[src/rtl/serial_add32_ctrl_if.sv]
// serial_add32_ctrl_if
// Bundles the request and result signals of the nibble-serial adder/subtractor.
//   start  : request pulse, sampled on every rising edge
//   op     : 0 = add (a+b), 1 = subtract (a-b)
//   a, b   : operands, latched only when a start is accepted
//   busy   : high while nibbles are being processed
//   done   : one-cycle pulse, result valid
//   result : sum/difference, held from done until the next accepted start
//   co     : carry out of the MSB nibble (subtract: 1 = no borrow)
//   ov     : signed overflow
//   zero   : result equals 0
// The master modport is the requester side; the slave modport is the adder.
interface serial_add32_ctrl_if #(
    parameter int NIB = 8
);
    logic              start;
    logic              op;
    logic [4*NIB-1:0]  a;
    logic [4*NIB-1:0]  b;
    logic              busy;
    logic              done;
    logic [4*NIB-1:0]  result;
    logic              co;
    logic              ov;
    logic              zero;

    modport master (
        output start,
        output op,
        output a,
        output b,
        input  busy,
        input  done,
        input  result,
        input  co,
        input  ov,
        input  zero
    );

    modport slave (
        input  start,
        input  op,
        input  a,
        input  b,
        output busy,
        output done,
        output result,
        output co,
        output ov,
        output zero
    );
endinterface

[src/rtl/serial_add32_ctrl.sv]
// serial_add32_ctrl
// Nibble-serial adder/subtractor: a single 4-bit carry-lookahead slice
// (cla4_ov) is reused for NIB cycles, LSB nibble first.  Subtraction is done
// as a + ~b + 1 by inverting b at latch time and seeding the carry with 1.
// Ports:
//   clk   : single clock, rising edge
//   reset : synchronous, active-high; aborts any operation in flight
//   bus   : serial_add32_ctrl_if slave modport (start/op/a/b in,
//           busy/done/result/co/ov/zero out)
// Latency: start accepted at edge k -> done high in the cycle after edge k+NIB.

// 4-bit carry-lookahead slice.  c3 is the carry into bit 3, exported so the
// caller can form signed overflow as c3 ^ co.
module cla4_ov (
    input  logic [3:0] x,
    input  logic [3:0] y,
    input  logic       ci,
    output logic [3:0] s,
    output logic       co,
    output logic       c3
);
    logic [3:0] g;
    logic [3:0] p;
    logic [4:0] c;

    assign g = x & y;
    assign p = x ^ y;

    // Fully expanded lookahead terms: every carry depends only on g, p, ci.
    assign c[0] = ci;
    assign c[1] = g[0] | (p[0] & ci);
    assign c[2] = g[1] | (p[1] & g[0]) | (p[1] & p[0] & ci);
    assign c[3] = g[2] | (p[2] & g[1]) | (p[2] & p[1] & g[0])
                | (p[2] & p[1] & p[0] & ci);
    assign c[4] = g[3] | (p[3] & g[2]) | (p[3] & p[2] & g[1])
                | (p[3] & p[2] & p[1] & g[0])
                | (p[3] & p[2] & p[1] & p[0] & ci);

    assign s  = p ^ c[3:0];
    assign co = c[4];
    assign c3 = c[3];
endmodule

module serial_add32_ctrl #(
    parameter int NIB = 8
) (
    input  logic                clk,
    input  logic                reset,
    serial_add32_ctrl_if.slave  bus
);
    localparam int W     = 4 * NIB;
    localparam int IDX_W = (NIB > 1) ? $clog2(NIB) : 1;
    localparam logic [IDX_W-1:0] IDX_LAST = IDX_W'(NIB - 1);

    typedef enum logic [1:0] {
        IDLE = 2'd0,
        RUN  = 2'd1,
        DONE = 2'd2
    } state_t;

    state_t             state_reg,  state_next;
    logic [IDX_W-1:0]   idx_reg,    idx_next;
    logic               carry_reg,  carry_next;
    logic [W-1:0]       a_reg,      a_next;
    logic [W-1:0]       b_reg,      b_next;
    logic [W-1:0]       result_reg, result_next;
    logic               co_reg,     co_next;
    logic               ov_reg,     ov_next;

    // Operand nibble views, so the slice input is a plain indexed select.
    logic [3:0] a_nib [NIB];
    logic [3:0] b_nib [NIB];

    genvar gi;
    generate
        for (gi = 0; gi < NIB; gi++) begin : g_nib
            assign a_nib[gi] = a_reg[gi*4 +: 4];
            assign b_nib[gi] = b_reg[gi*4 +: 4];
        end
    endgenerate

    logic [3:0] slice_x;
    logic [3:0] slice_y;
    logic [3:0] slice_s;
    logic       slice_co;
    logic       slice_c3;

    assign slice_x = a_nib[idx_reg];
    assign slice_y = b_nib[idx_reg];

    cla4_ov u_slice (
        .x  (slice_x),
        .y  (slice_y),
        .ci (carry_reg),
        .s  (slice_s),
        .co (slice_co),
        .c3 (slice_c3)
    );

    // Starts arriving while RUN is active are dropped entirely.
    logic start_ok;
    assign start_ok = bus.start && (state_reg != RUN);

    always_comb begin
        state_next  = state_reg;
        idx_next    = idx_reg;
        carry_next  = carry_reg;
        a_next      = a_reg;
        b_next      = b_reg;
        result_next = result_reg;
        co_next     = co_reg;
        ov_next     = ov_reg;

        case (state_reg)
            IDLE, DONE: begin
                if (start_ok) begin
                    a_next     = bus.a;
                    b_next     = bus.op ? ~bus.b : bus.b;
                    carry_next = bus.op;
                    idx_next   = '0;
                    state_next = RUN;
                end else begin
                    state_next = IDLE;
                end
            end
            RUN: begin
                result_next[int'(idx_reg)*4 +: 4] = slice_s;
                carry_next = slice_co;
                if (idx_reg == IDX_LAST) begin
                    // Last nibble: its flags describe the whole word.
                    co_next    = slice_co;
                    ov_next    = slice_c3 ^ slice_co;
                    state_next = DONE;
                end else begin
                    idx_next = idx_reg + IDX_W'(1);
                end
            end
            default: begin
                state_next = IDLE;
            end
        endcase
    end

    always_ff @(posedge clk) begin
        if (reset) begin
            state_reg  <= IDLE;
            idx_reg    <= '0;
            carry_reg  <= 1'b0;
            a_reg      <= '0;
            b_reg      <= '0;
            result_reg <= '0;
            co_reg     <= 1'b0;
            ov_reg     <= 1'b0;
        end else begin
            state_reg  <= state_next;
            idx_reg    <= idx_next;
            carry_reg  <= carry_next;
            a_reg      <= a_next;
            b_reg      <= b_next;
            result_reg <= result_next;
            co_reg     <= co_next;
            ov_reg     <= ov_next;
        end
    end

    assign bus.busy   = (state_reg == RUN);
    assign bus.done   = (state_reg == DONE);
    assign bus.result = result_reg;
    assign bus.co     = co_reg;
    assign bus.ov     = ov_reg;
    assign bus.zero   = (result_reg == '0);
endmodule

[src/flat_wrapper.sv]
// flat-port wrapper written by rule: the top's interface ports become plain ports
module serial_add32_ctrl_flat 
#(
    parameter int NIB = 8
)
  (clk, reset, bus_start, bus_op, bus_a, bus_b, bus_busy, bus_done, bus_result, bus_co, bus_ov, bus_zero);
  serial_add32_ctrl_if #(.NIB(NIB)) bus_i ();
  input  logic clk;
  input  logic reset;
  input wire logic [$bits(bus_i.start)-1:0] bus_start;
  input wire logic [$bits(bus_i.op)-1:0] bus_op;
  input wire logic [$bits(bus_i.a)-1:0] bus_a;
  input wire logic [$bits(bus_i.b)-1:0] bus_b;
  output wire logic [$bits(bus_i.busy)-1:0] bus_busy;
  output wire logic [$bits(bus_i.done)-1:0] bus_done;
  output wire logic [$bits(bus_i.result)-1:0] bus_result;
  output wire logic [$bits(bus_i.co)-1:0] bus_co;
  output wire logic [$bits(bus_i.ov)-1:0] bus_ov;
  output wire logic [$bits(bus_i.zero)-1:0] bus_zero;
  assign bus_i.start = bus_start;
  assign bus_i.op = bus_op;
  assign bus_i.a = bus_a;
  assign bus_i.b = bus_b;
  assign bus_busy = bus_i.busy;
  assign bus_done = bus_i.done;
  assign bus_result = bus_i.result;
  assign bus_co = bus_i.co;
  assign bus_ov = bus_i.ov;
  assign bus_zero = bus_i.zero;
  serial_add32_ctrl #(.NIB(NIB)) u_core (.clk(clk), .reset(reset), .bus(bus_i));
endmodule
[config.mk]
export PLATFORM = ihp-sg13g2
export DESIGN_NAME = serial_add32_ctrl_flat
export DESIGN_NICKNAME = d
export VERILOG_FILES = /design/src/rtl/serial_add32_ctrl_if.sv /design/src/rtl/serial_add32_ctrl.sv /design/src/flat_wrapper.sv
export SDC_FILE = /design/constraint.sdc
export NUM_CORES = 1
export LEC_CHECK = 0
export BUFFER_PORTS_ARGS = -buffer_cell sg13g2_buf_2
export CAP_MARGIN = 30
export CORE_AREA = 20 20 190 193
export CTS_BUF_LIST = sg13g2_buf_8 sg13g2_buf_16
export DETAILED_ROUTE_END_ITERATION = 7
export DIE_AREA = 0 0 210 213
export GPL_TIMING_DRIVEN = 0
export SETUP_SLACK_MARGIN = 0.05
export SYNTH_ARGS = -nofsm -noshare
export SYNTH_HDL_FRONTEND = slang
export SYNTH_HIERARCHICAL = 1
export SYNTH_SLANG_ARGS = --single-unit
[constraint.sdc]
create_clock -name clk -period 2.2 [get_ports clk]
set_clock_uncertainty 0.1 [all_clocks]
set_input_delay 0.44 -clock clk [delete_from_list [all_inputs] [get_ports clk]]
set_output_delay 0.44 -clock clk [all_outputs]
set_load 0.005 [all_outputs]
==> results of run 1 <==
-- routing by layer --
| metal | vias up | GRT usage, % | wire length (µm) |
|---|---|---|---|
| Metal2 | 2076 | 17.09 | 12020 |
| Metal1 | 2502 | - | - |
| Metal5 | - | 0 | 0 |
| Metal4 | 0 | 0 | 496 |
| Metal3 | 90 | 10.99 | 10050 |
-- timing repair --
item                                    in CTS  in global routing
hold endpoints to repair                     0                  0
resized for setup                           15                 15
endpoints found under the setup margin      35                 27
setup buffers                                1                  9
pin swaps                                    1                  8
-- layout by cell type (no fill, tap or decap), drive strengths merged --
master | Yosys | final
mux2 | 14 | 14
nor3 | 46 | 46
nand2b | 23 | 23
nand4 | 2 | 2
tiehi | 1 | 104
xor2 | 35 | 35
xnor2 | 6 | 6
nor2 | 80 | 80
nor4 | 13 | 13
nand3 | 1 | 1
o21ai | 14 | 14
dfrbpq | 104 | 104
or2 | 1 | 1
or3 | 1 | 1
buf | 49 | 213
inv | 4 | 12
a22oi | 2 | 2
nand3b | 1 | 1
a21oi | 68 | 68
mux4 | 13 | 13
nor2b | 9 | 9
nand2 | 101 | 101
-- worst register-to-register path: stages (launching register included) --
cell	delay, ns
dfrbpq_1	0.19
buf_8	0.08
buf_2	0.13
buf_8	0.14
mux4_1	0.26
mux2_1	0.15
o21ai_1	0.06
buf_2	0.13
buf_1	0.08
a21oi_2	0.08
nor3_2	0.12
xnor2_1	0.16
buf_8	0.13
mux2_1	0.10
nor2b_2	0.09
-- worst min-delay path by stage --
| stage | slack, ns | end | depth (start not counted) | from |
|---|---|---|---|---|
| after floorplan | 0.18 | u_core/a_reg[27] | 2 | u_core/a_reg[27] |
| after global placement | 0.19 | u_core/a_reg[5] | 2 | u_core/a_reg[5] |
| after detailed placement | 0.19 | u_core/a_reg[5] | 2 | u_core/a_reg[5] |
| after CTS | 0.19 | u_core/a_reg[8] | 3 | bus_a[8] |
| after global routing | 0.19 | u_core/a_reg[0] | 3 | bus_a[0] |
| final | 0.20 | u_core/a_reg[16] | 2 | u_core/a_reg[16] |
-- power groups by stage --
stage	registers (mW)	clock network [mW]	logic, mW
global route	2.72	1.76	0.567
detailed placement	2.74	0	0.478
global placement	2.73	0	0.453
floorplan	2.72	0	0.309
finish	2.71	1.66	0.515
CTS	2.71	1.69	0.488
-- synthesized netlist by cell type, drive strengths merged --
library cell	number	area (µm²)
nand3b	1	12.70
nor3	46	453.6
tiehi	1	7.258
mux4	13	495.3
xnor2	6	87.09
xor2	35	508.0
a22oi	2	21.70
inv	4	21.77
nand2b	23	208.7
nor2	80	587.9
nor4	13	152.4
nor2b	9	96.16
or3	1	12.70
o21ai	14	127.0
nand3	1	9.072
or2	1	9.072
mux2	14	254.0
buf	49	459.0
dfrbpq	104	5095
nand4	2	21.77
a21oi	68	616.9
nand2	101	736.6
-- per-stage QoR --
stage	utilization, %	hold slack [ns]
6_report	44.91	0.1971
5_1_grt	44.91	0.1884
4_1_cts	44.33	0.1875
3_5_place_dp	41.36	0.1909
3_3_place_gp	40.48	0.1867
2_1_floorplan	-	0.1768
-- layout make-up --
class	instances	share of cell area, %
multi-input cells	430	34.43
inverters	4	0.1682
repair buffers	147	10.22
plain buffers	49	3.869
clock buffers	17	5.789
flip-flops and latches	104	39.36
tie cells	104	5.831
clock inverters	8	0.3364
-- cells by family (layout without fill, tap and decap cells) --
group	count (synthesis)	after routing	synth area share, %
buffers and inverters	53	225	4.811
other	1	104	0.07262
DFF	104	104	50.98
and+or+nand+nor	278	278	23.02
muxes	27	27	7.498
xor gates and xnor gates	41	41	5.955
AOI/OAI and AO/OA	84	84	7.661
==> impl_metrics.json, run 1 <==
{
  "status": "complete, but fails checks",
  "violations": "fanout limit",
  "r2r_cells": 14,
  "maxCapViolCount": 0,
  "taps": 0,
  "switchingPower_uw": 872.4,
  "dr_total_vias": 4668,
  "syn_area_per_cell_um2": 17.00,
  "antenna_found_initial": 0,
  "numCtsBuffers": 17,
  "worstPathRequired_ns": 2.28,
  "final_antenna_net_count": 0,
  "avgViaCountPerCell": 5.409,
  "end_kind": "flip-flop",
  "setup_violations": 0,
  "worst_path_most_repeated_cell": "buf_8",
  "grt_remaining_overflow": 0,
  "ys_ff_latch": 104,
  "io_pins": 105,
  "pwr-share-seq_pct": 55.5,
  "drc": 0,
  "dpl_worst_slack_ns": -0.5338,
  "setup_slack_ns": 0.08914,
  "worstHoldPathType": "reg2reg",
  "p_leak_nw": 1059,
  "endpoint": "u_core/bus.result[7]",
  "sw_frac_of_total_pct": 17.86,
  "maxSlewViolCount": 0,
  "drive_gt1_share_pct": 20.05,
  "clock_path_buffers": 2,
  "clkLatencyLatePin_ns": 0.30,
  "cts-root-buf": "buf_8",
  "worst_slew_pin_slew_ns": 0.3404,
  "start_util_pct": 34.67,
  "cp_max_fo": 8,
  "die_y_um": 213,
  "die_area_um2": 44730,
  "reg2reg_to": "u_core/bus.result[7]",
  "finalHoldViolCount": 0,
  "critPathLaunchType": "flip-flop",
  "grt_max_degree": 17,
  "period_share_pct": 95.95,
  "p_comb_share_pct": 10.5,
  "final_area_um2": 12940,
  "core_area_um2": 28820,
  "total_power_mw": 4.886,
  "antenna_cells": 0,
  "drt_first_pass_iters": 4,
  "hpwl_um": 17940,
  "cp_cell_sequence": "buf_8, buf_2, buf_8, mux4_1, mux2_1, o21ai_1, buf_2, buf_1, a21oi_2, nor3_2, xnor2_1, buf_8, mux2_1, nor2b_2",
  "drv_fanout": 1,
  "cp_top_family": "buffers and inverters",
  "power.density_nw_per_um2": 377.5,
  "r2r_start": "u_core/idx_reg[0]",
  "regArea_um2": 5095,
  "dpl_cell_area_um2": 11920,
  "grt.total_usage_pct": 6.845,
  "critPathBufInv": 6,
  "crit_cells": 14,
  "postCtsHoldBufs": 0,
  "critPathArrivalTime_ns": 2.19,
  "routed_wl_um": 22570,
  "grt_pass1_vias": 4797,
  "syn_inst": 588,
  "row_count": 45,
  "fillers": 1737,
  "cp_slowest_stage_delay_ns": 0.26,
  "fmax_mhz": 473.7,
  "cts.sinks": 104,
  "setup-tns-final_ns": 0,
  "finalNetCount": 925,
  "syn-cell-area_um2": 9994,
  "p_int_mw": 4.012,
  "die_w_um": 210,
  "startpoint": "u_core/idx_reg[0]",
  "synth_cell_types": 30,
  "instances_no_fill": 863,
  "grt_pass1_wl_um": 33730,
  "first_iter_violations": 206,
  "ys_seq_area_share_pct": 50.98,
  "clk_pin_slew_worst_paths_ns": 0.03,
  "syn2layout_area_growth_pct": 29.52,
  "crit_type": "reg2reg",
  "htree_levels": 4,
  "cp_slowest_cell": "mux4_1",
  "rsz0062_at_grt": "false",
  "ys.warnings.count": 5,
  "avgRoutedWirePerCell_um": 26.15,
  "slew_headroom_pct": 86.42,
  "place_congestion": 0.5496,
  "irDropWorstVdd_uv": 5794,
  "portBuffers": 102,
  "place_inst": 828,
  "ff2ff_setup_slack_ns": 0.09,
  "finalCriticalPeriod_ns": 2.111,
  "p_clk_share_pct": 34.0,
  "multi_input_area_um2": 4456,
  "cts_tree": "done"
}
No activity file was read; power rests on OpenSTA's default activity.
==> run 2: changes to the inputs <==
- CTS_BUF_LIST: sg13g2_buf_8 sg13g2_buf_16 -> sg13g2_buf_8
- clock period: 2.2 -> 2 ns (I/O delays scaled with it)
==> run 2 against run 1 <==
  * The flow finishes with violations (fanout limit, setup timing)
  * Utilization decreased by 0.28 points
  * Clock power decreased by 31%
  * Register-to-register slack got worse by 0.095 ns
  * Largest cell class unchanged
  * Setup slack got worse by 0.095 ns
  * Cell area decreased by 0.63%
  * Cell count increased by 0.93%
  * Wire length increased by 2.0%
  * Critical path depth increased by 1
  * Global-route usage increased by 0.052 points
  * Worst hold slack about the same
  * Sequential share of layout area increased by 0.28 points
  * Sequential cell count unchanged
==> impl_metrics.json, run 2 (synthesis results as in run 1) <==
{
  "status": "complete, but fails checks",
  "violations": "fanout limit, setup timing",
  "syn2layout_area_growth_pct": 28.70,
  "final_antenna_net_count": 0,
  "endpoint": "u_core/bus.result[7]",
  "final_common_cell": "buf_2",
  "finalCriticalPeriod_ns": 2.006,
  "htree_levels": 4,
  "worstPathRequired_ns": 2.01,
  "worst_slew_pin_slew_ns": 0.3164,
  "period_share_pct": 100.3,
  "routed_wl_um": 23010,
  "worstHoldPathType": "reg2reg",
  "place_inst": 828,
  "setup_slack_ns": -0.005913,
  "r2r_start": "u_core/idx_reg[0]",
  "avgRoutedWirePerCell_um": 26.42,
  "setup_violations": 1,
  "cts-root-buf": "buf_8",
  "grt.total_usage_pct": 6.897,
  "place_congestion": 0.5496,
  "start_util_pct": 34.67,
  "numCtsBuffers": 17,
  "antenna_found_initial": 0,
  "setup-tns-final_ns": -0.005913,
  "finalHoldViolCount": 0,
  "fillers": 1774,
  "crit_type": "reg2reg",
  "clock_path_buffers": 2,
  "finalNetCount": 933,
  "dr_total_vias": 4697,
  "drt_first_pass_iters": 4,
  "die_area_um2": 44730,
  "critPathArrivalTime_ns": 2.02,
  "slew_headroom_pct": 87.38,
  "grt_pass1_vias": 4867,
  "cp_max_fo": 8,
  "fmax_mhz": 498.5,
  "rsz0062_at_grt": "true",
  "taps": 0,
  "ff2ff_setup_slack_ns": -0.006,
  "startpoint": "u_core/idx_reg[0]",
  "dpl_cell_area_um2": 11920,
  "r2r_cells": 15,
  "drc": 0,
  "instances_no_fill": 871,
  "grt_remaining_overflow": 0,
  "clkLatencyLatePin_ns": 0.23,
  "avgViaCountPerCell": 5.393,
  "portBuffers": 102,
  "cts_tree": "done",
  "maxSlewViolCount": 0,
  "reg2reg_to": "u_core/bus.result[7]",
  "final_area_um2": 12860,
  "grt_pass1_wl_um": 34160,
  "antenna_cells": 0,
  "maxCapViolCount": 0,
  "grt_max_degree": 17,
  "drv_fanout": 1,
  "cts.sinks": 104,
  "io_pins": 105,
  "irDropWorstVdd_uv": 3743,
  "end_kind": "flip-flop",
  "drive_gt1_share_pct": 22.04,
  "die_y_um": 213,
  "clk_pin_slew_worst_paths_ns": 0.03,
  "row_count": 45,
  "dpl_worst_slack_ns": -0.7338,
  "first_iter_violations": 239,
  "layout_common_cells": "120 x buf_2, 104 x tiehi, 102 x dfrbpq_1",
  "p_leak_nw": 1057,
  "power.density_nw_per_um2": 367.8,
  "die_w_um": 210,
  "core_area_um2": 28820,
  "critPathLaunchType": "flip-flop",
  "hpwl_um": 17940
}
## run 2: changes by cell type in the layout (fill, tap and decap cells not counted), moves of 2 or more
cell	previous run	this run
nand2_2	1	5
buf_8	9	25
nor2_2	2	4
nor2_1	78	76
a21oi_2	2	9
nand2_1	100	96
dfrbpq_1	104	102
buf_16	16	4
buf_1	60	65
dfrbpq_2	0	2
a21oi_1	66	59
## run 2: repair_timing
item / CTS / global route
cloned: 0 / 0
resized for setup: 35 / 27
setup buffers: 10 / 9
pin swaps: 8 / 11
hold buffers: 0 / 0
endpoints found under the setup margin: 35 / 29
## run 2: stage by stage
step                      util [%]  hold slack [ns]  total power, mW
after floorplan                  -           0.1768            3.335
after global placement       40.48           0.1867            3.504
after detailed placement     41.36           0.1909            3.534
after CTS                    43.85           0.1999            4.713
after global routing         44.63           0.2139            4.894
final                        44.63           0.1974            4.731
## run 2: cell type report
class                      count  area [µm²]  area share (%)
inverter                       4       21.77          0.1693
tie                          104       754.8           5.868
clock buffer                  17       401.0           3.117
sequential                   104        5098           39.64
buffer                        49       562.5           4.373
timing repair buffer         155        1470           11.43
clock inverter                 8       43.55          0.3386
multi-input combinational    430        4511           35.07
## run 2: how the worst min path moves through the flow
stage	from	end	slack, ns	depth (start not counted)
6_report	u_core/a_reg[16]	u_core/a_reg[16]	0.20	2
5_1_grt	u_core/a_reg[19]	u_core/a_reg[19]	0.21	2
4_1_cts	u_core/a_reg[5]	u_core/a_reg[5]	0.20	2
3_5_place_dp	u_core/a_reg[5]	u_core/a_reg[5]	0.19	2
3_3_place_gp	u_core/a_reg[5]	u_core/a_reg[5]	0.19	2
2_1_floorplan	u_core/a_reg[27]	u_core/a_reg[27]	0.18	2
## run 2: metal layers
metal,global-route usage [%],up-vias,wire length (µm)
Metal3,11.19,62,10170
Metal2,17.06,2106,12490
Metal5,0,-,0
Metal4,0,0,346
Metal1,-,2529,-
## run 2: report_power, final
part           switching [mW]  total (mW)  internal (mW)
registers              0.0388        2.98           2.94
logic                   0.319       0.606          0.287
clock network           0.510        1.14          0.632
## run 2: worst max-delay path: stages, from the launching register on
cell and delay (ns):
dfrbpq_2 0.19, buf_8 0.08, buf_16 0.07, buf_16 0.07, nand2b_1 0.07, o21ai_1 0.08
mux4_1 0.21, nor3_2 0.06, o21ai_1 0.14, buf_2 0.12, a21oi_2 0.08, nor3_2 0.15
xnor2_1 0.16, buf_8 0.13, mux2_1 0.09, nor2b_2 0.09
==> run 3: changes to the inputs <==
- MAX_ROUTING_LAYER: unset -> Metal4
==> run 3 against run 2 <==
  * Power hardly changed
  * Sequential share of layout area unchanged
  * The flow still finishes with violations (fanout limit, setup timing)
  * Utilization stayed put
  * Die area unchanged
  * Setup slack worse by 0.0092 ns
  * Sequential power about the same
==> impl_metrics.json, run 3 (synthesis results as in run 1) <==
{
  "start_util_pct": 34.67,
  "drt_first_pass_iters": 4,
  "dr_total_vias": 4699,
  "final_antenna_net_count": 0,
  "rsz0062_at_grt": "true",
  "die_w_um": 210,
  "htree_levels": 4,
  "r2r_cells": 14,
  "row_count": 45,
  "drv_fanout": 1,
  "routed_wl_um": 23010,
  "p_leak_nw": 1057,
  "switchingPower_uw": 868.3,
  "p_int_mw": 3.861,
  "p_clk_share_pct": 24.2,
  "critPathArrivalTime_ns": 2.03,
  "portBuffers": 102,
  "period_share_pct": 100.8,
  "cts_tree": "done",
  "core_area_um2": 28820,
  "avgRoutedWirePerCell_um": 26.42,
  "ff2ff_setup_slack_ns": -0.02,
  "power.density_nw_per_um2": 367.8,
  "maxSlewViolCount": 0,
  "p_comb_share_pct": 12.8,
  "end_kind": "flip-flop",
  "crit_type": "reg2reg",
  "wl_metal4_um": 595,
  "finalCriticalPeriod_ns": 2.015,
  "clkLatencyLatePin_ns": 0.23,
  "finalNetCount": 933,
  "place_congestion": 0.6698,
  "clock_path_buffers": 2,
  "grt_pass1_wl_um": 34210,
  "reg2reg_to": "u_core/bus.result[7]",
  "fillers": 1774,
  "setup-tns-final_ns": -0.01513,
  "syn2layout_area_growth_pct": 28.70,
  "wl_metal3_um": 10150,
  "min_to": "u_core/a_reg[0]",
  "cp_max_fo": 8,
  "pwr-share-seq_pct": 63.0,
  "setup_slack_ns": -0.01513,
  "cp_cell_sequence": "buf_8, buf_16, buf_16, o21ai_1, mux4_1, nor3_2, o21ai_1, buf_2, a21oi_2, nor3_2, xnor2_1, buf_8, mux2_1, nor2b_2",
  "die_y_um": 213,
  "r2r_start": "u_core/idx_reg[0]",
  "hold_depth": 2,
  "status": "complete, but fails checks",
  "total_power_mw": 4.731,
  "fmax_mhz": 496.2,
  "io_pins": 105,
  "first_iter_violations": 193,
  "grt_max_degree": 17,
  "avgViaCountPerCell": 5.395,
  "worstPathRequired_ns": 2.01,
  "clk_pin_slew_worst_paths_ns": 0.03,
  "cp_slowest_cell": "mux4_1",
  "grt_pass1_vias": 4903,
  "numCtsBuffers": 17,
  "drc": 0,
  "final_common_cell": "buf_2",
  "worst_slew_pin_slew_ns": 0.3324,
  "grt.total_usage_pct": 9.579,
  "layout_common_cells": "120 x buf_2, 104 x tiehi, 102 x dfrbpq_1",
  "worstHoldPathType": "reg2reg",
  "setup_violations": 1,
  "detail_route.wirelength.metal2_um": 12270,
  "cts.sinks": 104,
  "irDropWorstVdd_uv": 3715,
  "hpwl_um": 17940,
  "cp_slowest_stage_delay_ns": 0.21,
  "die_area_um2": 44730,
  "cts-root-buf": "buf_8",
  "critPathLaunchType": "flip-flop",
  "antenna_cells": 0,
  "hp-start": "u_core/a_reg[0]",
  "taps": 0,
  "slew_headroom_pct": 86.74,
  "antenna_found_initial": 0,
  "drive_gt1_share_pct": 22.04,
  "maxCapViolCount": 0,
  "violations": "fanout limit, setup timing",
  "grt_remaining_overflow": 0,
  "sw_frac_of_total_pct": 18.35,
  "finalHoldViolCount": 0
}
run 3: cell counts in the layout (fill, tap and decap cells not counted):
No cell type changed its count.
run 3: metal layers:
layer | vias up | share of wire (%) | global-route usage [%]
Metal1 | 2530 | - | -
Metal2 | 2100 | 53 | 17.02
Metal3 | 69 | 44 | 11.20
Metal4 | 0 | 2.6 | 0
Metal5 | - | 0 | -
run 3: final cells by class:
type                    instances  area, µm²  area share, %
clock buffers                  17      401.0          3.117
tie cells                     104      754.8          5.868
plain buffers                  49      562.5          4.373
inverters                       4      21.77         0.1693
clock inverters                 8      43.55         0.3386
multi-input cells             430       4511          35.07
repair buffers                155       1470          11.43
flip-flops and latches        104       5098          39.64
run 3: what timing repair did:
action / in CTS / in global routing
resized for setup: 35 / 27
setup endpoints to repair: 35 / 29
hold buffers: 0 / 0
setup buffers: 10 / 9
pin swaps: 8 / 11
run 3: power by group through the flow:
stage	sequential, mW	clock, mW	combinational (mW)
floorplan	2.99	0	0.340
global placement	3.01	0	0.498
detailed placement	3.01	0	0.526
CTS	2.98	1.17	0.562
global route	2.99	1.24	0.663
finish	2.98	1.14	0.606
run 3: worst max path at each step:
stage | endpoint | depth (start not counted) | startpoint | slack (ns)
final | u_core/bus.result[7] | 14 | u_core/idx_reg[0] | -0.02
after global routing | u_core/bus.result[7] | 14 | u_core/idx_reg[1] | -0.09
after CTS | u_core/bus.result[7] | 12 | u_core/idx_reg[0] | 0.06
after detailed placement | u_core/bus.result[7] | 13 | u_core/idx_reg[1] | -0.73
after global placement | u_core/bus.ov | 12 | u_core/idx_reg[0] | -0.35
after floorplan | u_core/bus.ov | 12 | u_core/idx_reg[0] | 0.06
run 3: metrics by stage:
stage	setup WS, ns	hold WS, ns	cell area, µm²	utilization (%)	std cells
6_report	-0.01513	0.1974	12860	44.63	871
3_3_place_gp	-0.3545	0.1867	11670	40.48	793
2_1_floorplan	0.05899	0.1768	10740	-	691
5_1_grt	-0.08939	0.2139	12860	44.63	871
3_5_place_dp	-0.7338	0.1909	11920	41.36	828
4_1_cts	0.05643	0.1999	12640	43.85	863
run 3: critical path, delay by kind of cell, from the launching register on:
family                    cells  cell delay, ns
xor gates and xnor gates      1            0.16
and+or+nand+nor               3            0.30
AOI/OAI and AO/OA             3            0.37
muxes                         2            0.31
buffers and inverters         5            0.48
DFF                           1            0.19
